[src/rtl/pipe_adder_pkg.sv]
// Shared constants and mode encoding for the segmented pipelined adder.
package pipe_adder_pkg;

  typedef enum logic {
    MODE_ADD = 1'b0,
    MODE_SUB = 1'b1
  } mode_e;

  localparam int DEF_WIDTH = 16;
  localparam int DEF_SEG   = 4;

endpackage

[src/rtl/seg_adder.sv]
// One SEG-bit ripple segment. Also exposes the carry into its MSB so the
// final segment can derive signed overflow as cmsb ^ cout.
module seg_adder #(
  parameter int SEG = 4
) (
  input  logic [SEG-1:0] a,
  input  logic [SEG-1:0] b,
  input  logic           cin,
  output logic [SEG-1:0] sum,
  output logic           cout,
  output logic           cmsb
);

  logic [SEG:0] t;

  // plain add with carry; the MSB carry-in is recovered from the sum bit
  always_comb begin
    t    = {1'b0, a} + {1'b0, b} + {{SEG{1'b0}}, cin};
    sum  = t[SEG-1:0];
    cout = t[SEG];
    cmsb = a[SEG-1] ^ b[SEG-1] ^ t[SEG-1];
  end

endmodule

[src/rtl/pipe_adder.sv]
// Segmented ripple-carry adder, one SEG-bit segment per pipeline stage.
// Unresolved upper operand bits ride along in shrinking registers while
// resolved sum bits accumulate in growing registers, so a beat's bits all
// leave the last stage together. Subtract is folded in at the input by
// inverting b and forcing the carry-in, so the mode needs no further
// storage. One shared enable stalls every stage at once.
module pipe_adder
  import pipe_adder_pkg::*;
#(
  parameter int WIDTH = DEF_WIDTH,
  parameter int SEG   = DEF_SEG
) (
  input  logic             clk,
  input  logic             rst_n,
  input  logic             in_valid,
  output logic             in_ready,
  input  logic [WIDTH-1:0] a,
  input  logic [WIDTH-1:0] b,
  input  logic             cin,
  input  logic             sub,
  output logic             out_valid,
  input  logic             out_ready,
  output logic [WIDTH-1:0] sum,
  output logic             cout,
  output logic             ovf
);

  localparam int STAGES = WIDTH / SEG;

  logic             adv;
  logic [STAGES:1]  vld_pipe;
  mode_e            mode;
  logic [WIDTH-1:0] b_eff;
  logic             c_eff;
  logic [WIDTH-1:0] sum_q;
  logic             cout_q;
  logic             ovf_q;

  assign mode  = mode_e'(sub);
  assign b_eff = (mode == MODE_SUB) ? ~b : b;
  assign c_eff = (mode == MODE_SUB) ? 1'b1 : cin;

  assign out_valid = vld_pipe[STAGES];
  assign adv       = !(out_valid && !out_ready);
  assign in_ready  = adv;

  assign sum  = sum_q;
  assign cout = cout_q;
  assign ovf  = ovf_q;

  // valid shift register; a bubble enters whenever in_valid is low
  always_ff @(posedge clk or negedge rst_n) begin
    if (!rst_n)   vld_pipe <= '0;
    else if (adv) vld_pipe <= {vld_pipe[STAGES-1:1], in_valid};
  end

  for (genvar k = 0; k < STAGES; k++) begin : g_stg
    // operand bits still unresolved on entry to stage k
    localparam int AW = WIDTH - k * SEG;

    logic [AW-1:0]        av;
    logic [AW-1:0]        bv;
    logic                 cv;
    logic [SEG-1:0]       ss;
    logic                 co;
    logic                 cm;
    logic [(k+1)*SEG-1:0] snext;

    if (k == 0) begin : g_in
      assign av    = a;
      assign bv    = b_eff;
      assign cv    = c_eff;
      assign snext = ss;
    end else begin : g_mid
      assign av    = g_stg[k-1].g_reg.a_q;
      assign bv    = g_stg[k-1].g_reg.b_q;
      assign cv    = g_stg[k-1].g_reg.c_q;
      assign snext = {ss, g_stg[k-1].g_reg.s_q};
    end

    seg_adder #(.SEG(SEG)) u_seg (
      .a    (av[SEG-1:0]),
      .b    (bv[SEG-1:0]),
      .cin  (cv),
      .sum  (ss),
      .cout (co),
      .cmsb (cm)
    );

    if (k < STAGES - 1) begin : g_reg
      logic [AW-SEG-1:0]    a_q;
      logic [AW-SEG-1:0]    b_q;
      logic                 c_q;
      logic [(k+1)*SEG-1:0] s_q;

      // hand the remaining operand bits, carry and partial sum to stage k+1
      always_ff @(posedge clk or negedge rst_n) begin
        if (!rst_n) begin
          a_q <= '0;
          b_q <= '0;
          c_q <= 1'b0;
          s_q <= '0;
        end else if (adv) begin
          a_q <= av[AW-1:SEG];
          b_q <= bv[AW-1:SEG];
          c_q <= co;
          s_q <= snext;
        end
      end
    end else begin : g_out
      // final stage: register the full result; held while stalled
      always_ff @(posedge clk or negedge rst_n) begin
        if (!rst_n) begin
          sum_q  <= '0;
          cout_q <= 1'b0;
          ovf_q  <= 1'b0;
        end else if (adv) begin
          sum_q  <= snext;
          cout_q <= co;
          ovf_q  <= co ^ cm;
        end
      end
    end
  end

endmodule

[config.mk]
export PLATFORM = ihp-sg13g2
export DESIGN_NAME = pipe_adder
export DESIGN_NICKNAME = d
export VERILOG_FILES = /design/src/rtl/pipe_adder_pkg.sv /design/src/rtl/seg_adder.sv /design/src/rtl/pipe_adder.sv
export SDC_FILE = /design/constraint.sdc
export NUM_CORES = 1
export LEC_CHECK = 0
export BUFFER_PORTS_ARGS = -buffer_cell sg13g2_buf_2
export CAP_MARGIN = 20
export CORE_MARGIN = 20
export CORE_UTILIZATION = 57
export DETAILED_ROUTE_END_ITERATION = 6
export GPL_ROUTABILITY_DRIVEN = 0
export PLACE_DENSITY = 0.86
export SLEW_MARGIN = 0
export SYNTH_ARGS = -nofsm -noshare
export SYNTH_HDL_FRONTEND = slang
export SYNTH_HIERARCHICAL = 1
export SYNTH_SLANG_ARGS = --single-unit
[constraint.sdc]
create_clock -name clk -period 1.5 [get_ports clk]
set_input_delay 0.225 -clock clk [delete_from_list [all_inputs] [get_ports clk]]
set_output_delay 0.225 -clock clk [all_outputs]
set_load 0.01 [all_outputs]
==> impl_metrics.toml, run 1 <==
[setup_path]
path_cells = "nor2b_2 > inv_4 > buf_2 > buf_2"
startpoint = "vld_pipe[4]"
cp-end-kind = "output pin"
crit_fanout = 8
path_buf_inv = 3
reg2reg_to = "ovf"
rrSetupSlack_ns = 0.39
reg2reg_depth = 6
slowest_delay_ns = 0.28
cp.required_ns = 1.27
crit_arrival_ns = 1.15
worst-setup-path-type = "flop to output pin"
crit_family = "buffers and inverters"
r2r_start = "g_stg[2].g_reg.a_q[0]"
crit_path_start_kind = "flop"
cp_common_cell = "buf_2"
slowest_stage = "nor2b_2"

[clocking]
cts_resized = 0
clkSinkCount = 97
clk_pin_slew_ns = 0.04
cts_max_level = 4
post-cts-setup-buffers = 0
root_buffer = "buf_4"
cts_tree = "done"
cts.hold.buffers_added = 0
clock_latency_ns = 0.34
clk_path_buf_depth = 2
cts_buffers = 17

[power]
power.density_nw_per_um2 = 1040
p_leak_nw = 347.3
ir_drop_v = 0.008071

[grt]
overflow = 0
antenna_found_initial = 0
grt_max_degree = 17
grt_use_total_pct = 6.255
grt_pass1_vias = 2796
grt_first_pass_wirelength_mm = 18.17

[die]
start_util_pct = 60.13
ioPinCount = 58
die_h_um = 159.3
die-width_um = 159.3
row_count = 30
dieArea_um2 = 25390
fp.coreArea_um2 = 13500
num_tap_cells = 0

[cells_and_area]
seqCellArea_um2 = 4752
layout-drive-gt1-share_pct = 21.25
area_delta_synth_final_pct = 12.02
finalNetCount = 458
multi_input_area_um2 = 2963
nFillCells = 578
fin_util_pct = 67.37
diodes = 0

[run]
cap_violations = 0

[detailed_routing]
routedWlPerCell_um = 26.12
metal4_length_um = 65
drc = 0
drt_first_pass_iters = 4
wl_metal3_mm = 4.804
wl_metal2_mm = 6.439
wl_mm = 11.31
routed_via_density = 5.838
vias = 2528
antenna_left = 0
drt_iter0_drc = 112

[min_path]
min_to = "vld_pipe[1]"
holdPathStages = 2
hold_start = "in_valid"
hp-class = "primary input to flop"

[sta]
whs_ns = 0.07877
drv_slew = 0
setup_viol = 0
skew_ns = 0.002939
relSlewSlack_pct = 88.95
hold_violations = 0
tightest_slew_ns = 0.2770
setup_tns_ns = 0
period_needed_ns = 1.370
drv_fanout = 1
period_share_pct = 91.36
rsz0062_at_grt = "no"
max_freq_mhz = 729.7

[placement]
hpwl_mm = 8.863
numPortBuffers = 57

[yosys]
syn_inst = 315
syn_nets = 353
seq_area_frac_synth_pct = 58.54
ys_seq_elements = 97
yosys_warnings = 7
synthesis.area_um2 = 8118
synth_cell_types = 20
avgSynthCellArea_um2 = 25.77

[outcome]
violations = "max-fanout violations"
status = "complete, but fails checks"
==> sequential cells by signal, summed over array words and instances (netlist names) <==
name	flops
vld_pipe	4
cout	1
sum	16
g_stg.g_reg.c_q	3
g_stg.g_reg.a_q	24
ovf	1
g_stg.g_reg.s_q	24
g_stg.g_reg.b_q	24
==> layout by cell type (no fill, tap or decap) <==
| master | instances |
|---|---|
| dfrbpq_1 | 97 |
| mux2_1 | 96 |
| buf_2 | 63 |
| buf_1 | 34 |
| xnor2_1 | 28 |
| xor2_1 | 21 |
| nor2_1 | 20 |
| buf_8 | 18 |
| inv_1 | 15 |
| nand2_1 | 8 |
| a21oi_2 | 4 |
| or3_1 | 4 |
| a22oi_1 | 4 |
| a21o_1 | 4 |
| inv_2 | 4 |
| a21oi_1 | 4 |
| and2_1 | 4 |
| nor2b_2 | 1 |
| inv_4 | 1 |
| or2_1 | 1 |
| nand2b_1 | 1 |
| buf_4 | 1 |
==> worst max-delay path by stage <==
stage / to / slack (ns) / cells after the start
4_1_cts: in_ready / 0.09 / 4
3_5_place_dp: g_stg[0].g_reg.s_q[3] / 0.25 / 8
2_1_floorplan: g_stg[0].g_reg.s_q[3] / 0.25 / 9
5_1_grt: in_ready / 0.03 / 4
6_report: in_ready / 0.13 / 4
3_3_place_gp: g_stg[0].g_reg.s_q[3] / 0.29 / 8
==> cell usage after synthesis <==
cell type | count | area (um2)
or2_1 | 1 | 9.072
xnor2_1 | 28 | 406.4
a22oi_1 | 4 | 43.39
inv_4 | 1 | 10.89
mux2_1 | 96 | 1742
buf_8 | 9 | 212.3
and2_1 | 4 | 36.29
inv_2 | 4 | 29.03
nor2_1 | 20 | 145.2
or3_1 | 4 | 50.80
buf_16 | 3 | 136.1
a21oi_2 | 4 | 58.06
nor2b_2 | 1 | 12.70
dfrbpq_1 | 97 | 4752
a21oi_1 | 4 | 36.29
nand2_1 | 8 | 58.06
xor2_1 | 21 | 304.8
buf_4 | 1 | 14.52
a21o_1 | 4 | 50.80
nand2b_1 | 1 | 9.072
==> through the flow <==
stage / instance area, um2 / setup WS (ns) / power, mW / std cells
after CTS: 9094 / 0.09262 / 9.534 / 433
after global placement: 8620 / 0.2856 / 7.939 / 401
after detailed placement: 8620 / 0.2504 / 8.041 / 401
final: 9094 / 0.1295 / 9.453 / 433
after global routing: 9094 / 0.03356 / 9.888 / 433
after floorplan: 8118 / 0.2541 / 7.510 / 315
==> power by group <==
| group | switching [mW] | internal (mW) |
|---|---|---|
| clock | 0.633 | 0.835 |
| sequential | 0.498 | 5.07 |
| combinational | 0.879 | 1.54 |
| total | 2.01 | 7.44 |
==> layer usage <==
metal   track usage [%]  up-vias  part of all wire, %
Metal1                -     1387                    -
Metal2            16.23     1125                   57
Metal3            9.570       16                   42
Metal4                0        0                 0.57
Metal5                0        -                    0
==> area by class of cell <==
type	count	share of cell area, %
Sequential cell	97	52.25
Multi-Input combinational cell	200	32.58
Timing Repair Buffer	99	9.517
Clock buffer	17	4.310
Clock inverter	15	0.8978
Inverter	5	0.4389
==> logic make-up after synthesis <==
family                    after synthesis  synth area share (%)
xor gates and xnor gates               49                 8.762
AOI/OAI and AO/OA                      16                 2.323
and+or+nand+nor                        39                 3.956
buffers and inverters                  18                 4.962
DFF                                    97                 58.54
muxes                                  96                 21.46
Power figures use the tool's default switching activity.
==> run 2, diff against run 1 <==
Settings changed: CORE_ASPECT_RATIO set to 0.9.
==> run 2 against run 1 <==
The flow still finishes with violations (max-fanout violations). Via count decreased by 1.6%. Setup slack improved by 0.20 ns. Core utilization decreased by 1.4 points. Sequential share of layout area increased by 0.22 points. Flip-flop and latch count unchanged. Total power increased by 0.13%. Hold slack got worse by 0.0036 ns. Maximum frequency increased by 17%. Critical path depth decreased by 1. Cell count decreased by 1.4%. Largest power group unchanged.
==> impl_metrics.toml, run 2 (synthesis results as in run 1) <==
[power]
p_sw_mw = 2.026
p_leak_nw = 363.0
p_comb_share_pct = 25.4
internal_power_mw = 7.440
p_clk_share_pct = 15.7
ir_drop_v = 0.01687
power.density_nw_per_um2 = 1045
p_sw_share_pct = 21.40
pwr-share-seq_pct = 58.9

[placement]
place_ws_ns = 0.2421
numPortBuffers = 57
hpwl_mm = 9.172

[setup_path]
path_cells = "nor2b_2 > inv_4 > buf_2"
crit_arrival_ns = 0.95
startpoint = "vld_pipe[4]"
r2r_start = "vld_pipe[4]"
reg2reg_depth = 4
slowest_stage = "nor2b_2"
worst-path-stages = 3
rrSetupSlack_ns = 0.41
cp-endpoint = "in_ready"
cp-end-kind = "output pin"
crit_family = "simple AND/OR/NAND/NOR gates"
reg2reg_to = "g_stg[0].g_reg.a_q[11]"
worst-setup-path-type = "flop to output pin"
cp.required_ns = 1.27
crit_fanout = 8
crit_path_start_kind = "flop"
path_buf_inv = 2
slowest_delay_ns = 0.22

[sta]
setup_viol = 0
skew_ns = 0.003515
period_needed_ns = 1.171
max_freq_mhz = 853.8
setup_ws_ns = 0.3287
relSlewSlack_pct = 88.49
rsz0062_at_grt = "no"
setup_tns_ns = 0
drv_slew = 0
tightest_slew_ns = 0.2887
drv_fanout = 1
period_share_pct = 78.08
hold_violations = 0

[clocking]
cts.hold.buffers_added = 0
cts_tree = "done"
clkSinkCount = 97
clock_latency_ns = 0.34
cts_buffers = 17
cts_resized = 0
cts_max_level = 4
post-cts-setup-buffers = 0
root_buffer = "buf_4"
clk_pin_slew_ns = 0.04
clk_path_buf_depth = 2

[grt]
grt_use_total_pct = 6.467
grt_max_degree = 17
grtUsagemetal3_pct = 10.18
metal4_usage_pct = 0
grt_pass1_vias = 2750
top_usage_layer = "Metal2"
grt_first_pass_wirelength_mm = 18.60
overflow = 0
grt_util_metal2_pct = 16.46
antenna_found_initial = 0

[cells_and_area]
nFillCells = 603
final_cell_mix = "97 x dfrbpq_1, 96 x mux2_1, 58 x buf_2, 31 x buf_1, 28 x xnor2_1"
reg_top3 = "g_stg.g_reg.a_q: 24 flops, g_stg.g_reg.b_q: 24 flops, g_stg.g_reg.s_q: 24 flops"
layout_commonest_cell = "dfrbpq_1"
area_delta_synth_final_pct = 11.56
layout-drive-gt1-share_pct = 20.84
diodes = 0
finalNetCount = 452

[detailed_routing]
antenna_left = 0
wl_mm = 11.67
drc = 0
vias = 2487
drt_iter0_drc = 106
routed_via_density = 5.824
drt_first_pass_iters = 4
routedWlPerCell_um = 27.33

[die]
fp.coreArea_um2 = 13730
die-width_um = 165.8
num_tap_cells = 0
die_h_um = 153.2
start_util_pct = 59.11
dieArea_um2 = 25400
ioPinCount = 58
row_count = 29

[outcome]
status = "complete, but fails checks"
violations = "max-fanout violations"

[min_path]
hp-class = "primary input to flop"

[run]
cap_violations = 0
==> run 2: changes by cell type in the layout (fill, tap and decap cells not counted) <==
cell / before / now
buf_1: 34 / 31
buf_2: 63 / 58
buf_4: 1 / 3
==> run 2: through the flow <==
step | utilization [%] | cell area, um2 | total power, mW | instances | hold slack, ns
6_report | 65.94 | 9056 | 9.466 | 427 | 0.07520
5_1_grt | 65.94 | 9056 | 9.930 | 427 | 0.03779
4_1_cts | 65.94 | 9056 | 9.541 | 427 | 0.05508
3_5_place_dp | 62.49 | 8582 | 8.055 | 395 | 0.2811
3_3_place_gp | 62.49 | 8582 | 7.916 | 395 | 0.2785
2_1_floorplan | - | 8118 | 7.510 | 315 | 0.2630
==> run 2: worst reg2reg max path: stages (launching register included) <==
cell	delay, ns
dfrbpq_1	0.19
nor2b_2	0.22
buf_4	0.20
buf_1	0.17
mux2_1	0.20
==> run 2: layout make-up <==
| cell class | count | area [um2] | share of cell area, % |
|---|---|---|---|
| flip-flops and latches | 97 | 4752 | 52.47 |
| multi-input cells | 200 | 2963 | 32.72 |
| repair buffers | 93 | 827.4 | 9.136 |
| clock buffers | 17 | 391.9 | 4.328 |
| clock inverters | 15 | 81.65 | 0.9016 |
| inverters | 5 | 39.92 | 0.4408 |
==> run 2: metal layers <==
metal | wire length [um] | share of wire (%)
Metal5 | 4 | 0.034
Metal4 | 129 | 1.1
Metal3 | 5102 | 44
Metal2 | 6437 | 55
==> run 2: power groups by stage <==
stage	Clock (mW)	Sequential, mW	Combinational, mW
floorplan	0	5.51	2.00
global placement	0	5.58	2.34
detailed placement	0	5.63	2.43
CTS	1.51	5.59	2.44
global route	1.62	5.68	2.63
finish	1.48	5.58	2.41
==> run 2: worst min-delay path by stage <==
| stage | startpoint | endpoint | slack [ns] | depth (start not counted) |
|---|---|---|---|---|
| after global routing | in_valid | vld_pipe[1] | 0.04 | 2 |
| final | in_valid | vld_pipe[1] | 0.08 | 2 |
| after detailed placement | vld_pipe[3] | vld_pipe[4] | 0.28 | 1 |
| after CTS | in_valid | vld_pipe[1] | 0.06 | 2 |
| after global placement | vld_pipe[3] | vld_pipe[4] | 0.28 | 1 |
| after floorplan | vld_pipe[3] | vld_pipe[4] | 0.26 | 1 |
==> run 3, diff against run 2 <==
Settings changed: CORE_UTILIZATION 57 to 52, PLACE_DENSITY 0.86 to 0.83.
Clock period 1.5 ns to 1 ns, I/O delays scaled along.
==> run 3 against run 2 <==
The run ends with max-fanout violations, negative setup slack unresolved. Count of clock-buffer cells in the layout stayed put. Register-to-register slack lost 0.48 ns. Largest power group unchanged. Core utilization is 0.68 points higher. Critical endpoint unchanged. Highest routed layer is now Metal4.
==> impl_metrics.toml, run 3 (synthesis results as in run 1) <==
[power]
p_clk_share_pct = 14.9
p_sw_mw = 3.167
p_sw_share_pct = 21.28
p_leak_nw = 405.0
power_mw = 14.88
p_comb_share_pct = 29.3
power.density_nw_per_um2 = 1498
internal_power_mw = 11.72
pwr-share-seq_pct = 55.9
ir_drop_v = 0.01261

[placement]
place_ws_ns = -0.05921
numPortBuffers = 57
dp.cells = 414
hpwl_mm = 8.686
placed_cell_area_um2 = 8871

[setup_path]
crit_fanout = 2
cp_common_cell = "buf_16"
crit_arrival_ns = 0.94
cp-end-kind = "output pin"
cp.required_ns = 0.85
crit_path_start_kind = "flop"
slowest_stage = "dfrbpq_1"
worst-setup-path-type = "flop to output pin"
slowest_delay_ns = 0.18
path_cells = "nor2b_2 > buf_16 > inv_16 > buf_16 > buf_16"

[clocking]
root_buffer = "buf_4"
clk_pin_slew_ns = 0.04
cts_max_level = 4
clk_path_buf_depth = 2
cts_buffers = 17
clkSinkCount = 97
cts_tree = "done"
clock_latency_ns = 0.33

[die]
start_util_pct = 54.43
row_count = 30
ioPinCount = 58
fp.coreArea_um2 = 14910
dieArea_um2 = 27220
num_tap_cells = 0
die_h_um = 158.5
die-width_um = 171.7

[sta]
drv_fanout = 1
period_share_pct = 108.7
hold_violations = 0
skew_ns = 0.003187
setup_viol = 43
setup_tns_ns = -1.907
whs_ns = 0.01918
relSlewSlack_pct = 91.12
tightest_slew_ns = 0.2228
rsz0062_at_grt = "yes"
period_needed_ns = 1.087
drv_slew = 0
setup_ws_ns = -0.08734
max_freq_mhz = 919.7

[grt]
grt_first_pass_wirelength_mm = 18.86
grt_use_total_pct = 6.070
grt_pass1_vias = 2943
grt_max_degree = 17
overflow = 0
antenna_found_initial = 0

[cells_and_area]
area_delta_synth_final_pct = 22.40
final_cell_mix = "96 x mux2_1, 96 x dfrbpq_1, 65 x buf_2, 38 x buf_1, 28 x xnor2_1"
final_area_um2 = 9936
reg_top3 = "g_stg.g_reg.a_q: 24 flops, g_stg.g_reg.b_q: 24 flops, g_stg.g_reg.s_q: 24 flops"
layoutNonFillerInstCount = 469
diodes = 0
layout-drive-gt1-share_pct = 24.73
nFillCells = 641
finalNetCount = 494
fin_util_pct = 66.62

[run]
cap_violations = 0

[detailed_routing]
routed_via_density = 5.800
metal4_length_um = 120
drc = 0
wl_mm = 11.96
routedWlPerCell_um = 25.50
wl_metal2_mm = 6.355
wl_metal3_mm = 5.484
vias = 2720
drt_iter0_drc = 135
antenna_left = 0
drt_first_pass_iters = 4

[min_path]
hp-class = "primary input to flop"

[outcome]
status = "complete, but fails checks"
violations = "max-fanout violations, negative setup slack"
## run 3: changes by cell type in the layout (fill, tap and decap cells not counted), moves of 3 or more
cell / before / now
buf_16: 0 / 8
buf_1: 31 / 38
buf_8: 18 / 25
buf_2: 58 / 65
dlygate4sd3_1: 0 / 10
buf_4: 3 / 6
## run 3: worst paths after layout
check                                 start  depth (start not counted)                     end  slack (ns)
worst max-delay path            vld_pipe[4]                          5                in_ready       -0.09
worst min register to register      sum[11]                          1                 sum[11]        0.32
worst max register to register  vld_pipe[4]                          7  g_stg[0].g_reg.a_q[11]       -0.07
worst min-delay path                   a[7]                          2   g_stg[0].g_reg.a_q[3]        0.02
max in group asynchronous             rst_n                          4   g_stg[1].g_reg.s_q[3]        0.36
min in group asynchronous             rst_n                          1   g_stg[1].g_reg.s_q[1]        0.11
## run 3: cell type report
type                    count  area, um2  share of cell area, %
clock buffers              17      391.9                  3.944
clock inverters            15      81.65                 0.8218
inverters                   5      63.50                 0.6392
multi-input cells         200       2968                  29.88
flip-flops and latches     97       4754                  47.85
repair buffers            135       1677                  16.87
## run 3: worst max-delay path, delay by kind of cell, from the launching register on
family	cells	cell delay [ns]
buffers and inverters	4	0.28
flip-flops	1	0.18
AND/OR/NAND/NOR	1	0.16
## run 3: power groups by stage
| stage | clock network (mW) | logic, mW | registers [mW] |
|---|---|---|---|
| 2_1_floorplan | 0 | 3.01 | 8.27 |
| 3_3_place_gp | 0 | 3.79 | 8.33 |
| 3_5_place_dp | 0 | 3.88 | 8.38 |
| 4_1_cts | 2.26 | 4.09 | 8.34 |
| 5_1_grt | 2.41 | 4.75 | 8.46 |
| 6_report | 2.21 | 4.35 | 8.32 |
## run 3: timing repair
| item | 4_1_cts | 5_1_grt |
|---|---|---|
| hold buffers | 6 | 4 |
| setup buffers | 5 | 9 |
| hold endpoints to repair | 6 | 4 |
| gates cloned | 0 | 0 |
| gates resized for setup | 16 | 14 |
| setup endpoints to repair | 3 | 86 |
## run 3: routing by layer
layer	GRT usage, %	share of wire (%)
Metal3	10.19	46
Metal4	0	1.0
Metal5	0	0
Metal2	14.46	53
